File: config.mk
export PLATFORM = ihp-sg13g2
export DESIGN_NAME = fetch_ctrl
export DESIGN_NICKNAME = d
export VERILOG_FILES = /design/src/rtl/fetch_ctrl_pkg.sv /design/src/rtl/fetch_ctrl.sv
export SDC_FILE = /design/constraint.sdc
export NUM_CORES = 1
export LEC_CHECK = 0
export BUFFER_PORTS_ARGS = -buffer_cell sg13g2_buf_2
export CAP_MARGIN = 20
export CORE_ASPECT_RATIO = 2
export CORE_MARGIN = 30
export CORE_UTILIZATION = 55
export DETAILED_ROUTE_END_ITERATION = 6
export GPL_TIMING_DRIVEN = 0
export PLACE_DENSITY = 0.85
export RECOVER_POWER = 25
export SYNTH_ARGS = -nofsm -noshare
export SYNTH_HDL_FRONTEND = slang
export SYNTH_SLANG_ARGS = --single-unit
export TNS_END_PERCENT = 100
File: constraint.sdc
create_clock -name clk -period 3 [get_ports clk]
set_input_delay 0.45 -clock clk [delete_from_list [all_inputs] [get_ports clk]]
set_output_delay 0.45 -clock clk [all_outputs]
set_load 0.02 [all_outputs]
File: src/rtl/fetch_ctrl_pkg.sv
// Shared definitions for the instruction fetch controller:
// FSM state encoding and the default post-reset fetch address.
package fetch_ctrl_pkg;

    typedef enum logic [1:0] {
        ST_IDLE  = 2'd0,
        ST_REQ   = 2'd1,
        ST_DRAIN = 2'd2
    } fetch_state_e;

    localparam logic [15:0] RESET_PC_DEFAULT = 16'h0000;

endpackage

File: src/rtl/fetch_ctrl.sv
// Instruction fetch controller: one outstanding memory access at a time,
// a single-entry output register to decode, and branch redirect with drain.
module fetch_ctrl
    import fetch_ctrl_pkg::*;
#(
    parameter int              AW       = 16,
    parameter logic [AW-1:0]   RESET_PC = AW'(RESET_PC_DEFAULT)
) (
    input  logic          clk,
    input  logic          reset_n,
    output logic          imReq,
    output logic [AW-1:0] imAddr,
    input  logic          imAck,
    input  logic [15:0]   imData,
    input  logic          brValid,
    input  logic [AW-1:0] brTarget,
    input  logic          stall,
    output logic          fValid,
    output logic [15:0]   fInst,
    output logic [AW-1:0] fPc
);

    fetch_state_e  state, state_nxt;
    logic [AW-1:0] pc, pc_nxt;
    logic [AW-1:0] req_addr, req_addr_nxt;
    logic          valid_nxt;
    logic [15:0]   inst_nxt;
    logic [AW-1:0] fpc_nxt;

    always_comb begin
        state_nxt    = state;
        pc_nxt       = pc;
        req_addr_nxt = req_addr;
        // A held instruction leaves when decode is not stalling.
        valid_nxt    = fValid && stall;
        inst_nxt     = fInst;
        fpc_nxt      = fPc;

        case (state)
            ST_IDLE: begin
                // Only start a fetch when the output slot is free or draining now.
                if (!brValid && (!fValid || !stall)) begin
                    state_nxt    = ST_REQ;
                    req_addr_nxt = pc;
                end
            end
            ST_REQ: begin
                if (imAck) begin
                    state_nxt = ST_IDLE;
                    if (!brValid) begin
                        inst_nxt  = imData;
                        fpc_nxt   = req_addr;
                        valid_nxt = 1'b1;
                        pc_nxt    = req_addr + AW'(1);
                    end
                end else if (brValid) begin
                    state_nxt = ST_DRAIN;
                end
            end
            ST_DRAIN: begin
                // Access cannot be aborted; wait for the ack and drop the data.
                if (imAck) state_nxt = ST_IDLE;
            end
            default: state_nxt = ST_IDLE;
        endcase

        // Redirect overrides everything, including a same-cycle load.
        if (brValid) begin
            pc_nxt    = brTarget;
            valid_nxt = 1'b0;
        end
    end

    always_ff @(posedge clk or negedge reset_n) begin
        if (!reset_n) begin
            state    <= ST_IDLE;
            pc       <= RESET_PC;
            req_addr <= RESET_PC;
            fValid   <= 1'b0;
            fInst    <= 16'h0000;
            fPc      <= '0;
        end else begin
            state    <= state_nxt;
            pc       <= pc_nxt;
            req_addr <= req_addr_nxt;
            fValid   <= valid_nxt;
            fInst    <= inst_nxt;
            fPc      <= fpc_nxt;
        end
    end

    assign imReq  = (state != ST_IDLE);
    assign imAddr = req_addr;

endmodule
; Yosys cells after proc, flatten, opt, wreduce, memory -nomap -nowiden
; Cells that the tools add are included.
[totals]
register_bits = 67
elab_cells = 38
input_bits = 37
[classes]
mux = 11
eq_ne = 5
add_sub_neg = 1
reduce_logical = 14
n_bitwise = 1
[ops]
columns = cell, count
row1 = 16-bit 2-to-1 mux, 3
row2 = "16-bit by 1-bit adder with 16-bit output, second input constant", 1
row3 = 2-bit 2-to-1 mux, 4
row4 = 2-bit case mux with 3 select lines, 1
row5 = 3-bit AND reduction, 2
row6 = 2-bit nonzero test, 3
row7 = "2-bit != test, second input constant", 2
row8 = 2-bit AND reduction, 2
row9 = 1-bit zero test, 3
row10 = 1-bit 2-to-1 mux, 3
row11 = "3-bit != test, second input constant", 1
row12 = "2-bit by 1-bit == test with 1-bit output, second input constant", 1
row13 = "2-bit == test, second input constant", 1
row14 = 1-bit logical AND, 2
row15 = 2-bit zero test, 1
row16 = 1-bit logical OR, 1
row17 = 1-bit inverter, 1

; Logic depth before layout (Yosys ltp)
[logic_depth]
word_depth = 5
ltp_mapped = 6

; Least setup slack after synthesis
; Ideal clock, no wire load.
[synth_timing]
path_kind = input port to flip-flop
from = in imAck
to = reg fInst[0]
slack_ns = 1.809
setup_ns = 0.122
cell_stages = 4
t_arrival_ns = 1.069
cell_sequence = nand2_2 nor3_2 buf_8 mux2_1
[synth_via]
elab_chain_cells = 1
[synth_rtl]
columns = element, line_no
row1 = start: declaration, fetch_ctrl.sv:13  ; input logic imAck,
row2 = 3-bit AND reduction (no source line), -
row3 = end signal: assignment, fetch_ctrl.sv:87  ; fInst <= inst_nxt;
row4 = end: declaration, fetch_ctrl.sv:19  ; output logic [15:0] fInst,
; Every way passes these cells.
; A chain may end at the register's enable or synchronous reset.

; Worst setup path in the final report
[layout_timing]
from = reg state[1]
to = reg req_addr[13], in the netlist imAddr[13]
[layout_via]
elab_chain_cells = 2
[layout_rtl]
columns = element, line_no
row1 = start: declaration, fetch_ctrl.sv:23  ; fetch_state_e state, state_nxt;
row2 = start signal: assignment, fetch_ctrl.sv:83  ; state <= state_nxt;
row3 = 2-bit zero test, fetch_ctrl.sv:39  ; case (state)
row4 = 2-bit AND reduction (no source line), -
row5 = end signal: assignment, fetch_ctrl.sv:85  ; req_addr <= req_addr_nxt;
row6 = end: declaration, fetch_ctrl.sv:25  ; logic [AW-1:0] req_addr, req_addr_nxt;
; Every way passes these cells.

==> impl.org <==
** Critical path
- The signal on the critical path passes through nor2_1, nand3b_1, buf_1, buf_4, buf_1, mux2_1.
- The worst setup path is of the flip-flop to flip-flop kind.
- STA puts the critical path data arrival time at 1640 ps.
- Stage delay of the slowest cell on the critical path :: 250 ps
- Most used cell along the critical path :: sg13g2_buf_1
- Data on the critical path is required at its endpoint by 3210 ps.
- STA classifies the critical path endpoint as a flip-flop.
- Critical path peak fanout :: 8
- Slowest stage cell, crit path :: sg13g2_buf_1
- Startpoint class of the critical path :: flip-flop

** Die
- Vertical die dimension :: 197.9 um
- Floorplan die width :: 128.9 um
- The initialized floorplan defines 36 standard-cell rows.
- The die covers 25,510 um2.
- Number of well taps :: 0
- During I/O placement, the number of pins put on the boundary was 87.
- In this run the standard cell core region covers 9341 um2.
- The initial utilization of the core area, before any placement, comes to 0.5596.

** Detailed routing
- For this block, wires on Metal2 add up to 6974 um.
- The routed layout has 2,323 vias.
- The pre-antenna-repair detailed-routing pass consisted of 4 iterations.
- For this block, the routed nets add up to 12,660 um of wire.
- Routed wire length on Metal4 :: 496 um
- Violation count after the first detailed-routing iteration :: 142
- Post-detailed-route wirelength per cell :: 35.77 um
- In the routed layout, each cell is associated on average with a via count of 6.562.
- Count of unresolved DRC violations after routing :: 0
- In the detailed route, the total length drawn on Metal3 is 5193 um.
- In this run the remaining antenna-violating nets after routing total 0.

** GRT
- The initial antenna violation count is 0.
- Largest net degree at the start of global routing :: 17
- The first global-routing pass estimated 18,430 um of wire.
- The via count of the first global-routing pass is 2,321.
- The total overflow left after global routing is 0.
- For this run, the total global-route usage over all layers was measured as 0.07024.

** Placed design
- Once placement finished, the instance area stood at 6153 um2.
- Count of port buffers added during placement :: 86
- The HPWL after detailed placement is 9911 um.
- Worst slack, placed :: 1329 ps
- The congestion estimate from routability-driven global placement came to 0.5782.

** STA
- Period utilization :: 0.4768
- Worst-margin pin slew :: 378.6 ps
- Worst clock skew :: 2.320 ps
- Unrepaired setup endpoints after global routing :: no
- The final number of max-transition violations was 0.
- The count of endpoints failing hold in the final timing report was 0.
- Measured against its own limit, the worst slew margin works out to 0.8490.
- Final setup fails :: 0
- After layout, the worst setup slack is 1570 ps.
- After routing, the total negative slack on setup checks comes to 0 ps.
- Timing would allow up to 699.1 MHz.
- Final critical delay including setup and external delays :: 1430 ps
- The max-fanout violation count is 1.

** Yosys
- Post-Syn Nets :: 255
- Most used standard cells in the synthesized netlist :: sg13g2_dfrbpq_1 (67), sg13g2_mux2_1 (38), sg13g2_o21ai_1 (19), sg13g2_a22oi_1 (15), sg13g2_xnor2_1 (11)
- Number of synthesized register bits :: 67
- Top_reg_cell synth :: sg13g2_dfrbpq_1
- Mapped Area :: 5227 um2
- Number of instances in the synthesized netlist :: 218
- After synthesis, the cell types taking the most area are sg13g2_dfrbpq_1 (63%), sg13g2_mux2_1 (13%), sg13g2_o21ai_1 (3.3%).
- For this run, the register share of the synthesized area comes to 0.6280.
- The most common cell in the synthesized netlist is sg13g2_dfrbpq_1.
- The share of synthesized area in the top cell type comes to 0.6280.
- YS warnings :: 1
- Of all cell types, the one taking the most synthesized area is sg13g2_dfrbpq_1.
- Syn avg cell area :: 23.98 um2
- Number of distinct standard cells referenced by the synthesized netlist :: 28

** Clock network
- The number of setup buffers added after CTS is 0.
- TritonCTS built the clock tree.
- At the later pin of the worst-skew pair, clock insertion delay measures 330 ps.
- Sink count of the clock tree :: 67
- Number of CTS-inserted buffers :: 17
- # resized after CTS :: 0
- After clock tree synthesis, the flow added hold-fix buffers numbering 0.
- Clock-pin slew on the worst setup and hold paths :: 30 ps
- The tree is rooted in a sg13g2_buf_4.
- Maximum buffer depth of the clock tree :: 2
- H-tree levels :: 4

** Pwr
- Power spread over the standard cell area amounts to 444.2 nW/um2.
- Largest voltage drop on the vdd net :: 3.153 mV
- Leakage power summed over all cells :: 223.5 nW
- The internal portion of the total power is 0.002235 W.
- Power share of the sequential group :: 0.568
- Of the total power, the clock network draws 0.229.
- Switching fraction of total power :: 0.2386
- Relative contribution of combinational cells to total power :: 0.203
- Net switching power figure :: 0.0007003 W
- Power comes to 0.002935 W.

** Status
- Failing checks :: max-fanout violations
- Status :: finished, violations left

** Finish
- Post-layout util :: 0.7075
- In the final layout, the share of cells above drive strength 1 is 0.3390.
- Fill cell total of the finished layout :: 397
- After the last flow step, the layout net total stands at 380.
- The sequential cells in the finished layout cover a total of 3282 um2.
- Area delta synth->final :: 26.41%
- Combined area of the multi-input logic cells :: 1802 um2
- 0 antenna diodes ended up in the layout.
- Finished Cell Area :: 6608 um2

** Hold path
- In this run the worst hold path is classified as input port to flip-flop.

** Flow run
- Across the run, the number of max-cap violations was 0.
per-stage QoR:
stage / hold WS [ps] / cells
finish: 276.5 / 354
global route: 257.5 / 354
CTS: 268.0 / 354
detailed placement: 277.9 / 324
global placement: 273.5 / 304
floorplan: 265.7 / 218
worst paths after layout:
check	from	endpoint	slack (ps)	cells after the start
worst max register to register	state[1]$_DFFE_PN0P_	imAddr[13]$_DFFE_PN0P_	1570	6
max in group asynchronous	reset_n	imAddr[11]$_DFFE_PN0P_	1840	4
worst min register to register	fPc[4]$_DFFE_PN0P_	fPc[4]$_DFFE_PN0P_	290	2
worst min-delay path	imAck	state[1]$_DFFE_PN0P_	280	2
worst max-delay path	state[1]$_DFFE_PN0P_	imAddr[13]$_DFFE_PN0P_	1570	6
min in group asynchronous	reset_n	fInst[1]$_DFFE_PN0P_	510	2
cell usage in the layout, fill, tap and decap left out, drive strengths merged, types with 2 or more instances in the layout:
master / netlist / layout
buf: 11 / 134
dfrbpq: 67 / 67
mux2: 45 / 45
o21ai: 19 / 19
inv: 3 / 16
a22oi: 15 / 15
xnor2: 11 / 11
nand2: 11 / 11
nand3: 5 / 5
nor2: 4 / 4
nand4: 4 / 4
nor4: 4 / 4
xor2: 4 / 4
nor3: 4 / 4
nand3b: 3 / 3
or2: 2 / 2
worst max-delay path: cells and delay by family, from the launching register on:
kind	cells	cell delay, ps
muxes	1	220
and+or+nand+nor	2	180
buffers and inverters	3	670
DFF	1	240
layout make-up:
class | count | area share
Inverter | 3 | 0.002471
Sequential cell | 67 | 0.4967
Clock inverter | 13 | 0.01071
Buffer | 11 | 0.01867
Multi-Input combinational cell | 137 | 0.2727
Timing Repair Buffer | 106 | 0.1395
Clock buffer | 17 | 0.05931
sequential cells by signal, summed over array words and instances, names as in the netlist:
register	flops
fValid	1
fInst	16
imAddr	16
state	2
fPc	16
pc	16
metal layers:
layer / GRT usage / vias to the layer above / part of all wire
Metal1: - / 1111 / -
Metal2: 0.1912 / 1139 / 0.55
Metal3: 0.09917 / 73 / 0.41
Metal4: 0 / 0 / 0.039
Metal5: 0 / - / 0
cells by family after synthesis:
family | synth area share
compound gates | 0.06828
xor+xnor | 0.04166
simple gates | 0.07602
mux | 0.1586
flops | 0.6280
buf+inv | 0.02742
power groups by stage:
| stage | clock, W | sequential, W | combinational (W) |
|---|---|---|---|
| after floorplan | 0 | 0.00178 | 0.000203 |
| after global placement | 0 | 0.00167 | 0.000580 |
| after detailed placement | 0 | 0.00168 | 0.000606 |
| after CTS | 0.000676 | 0.00167 | 0.000613 |
| after global routing | 0.000716 | 0.00169 | 0.000648 |
| final | 0.000673 | 0.00167 | 0.000596 |
(Power assumes the default switching activity.)
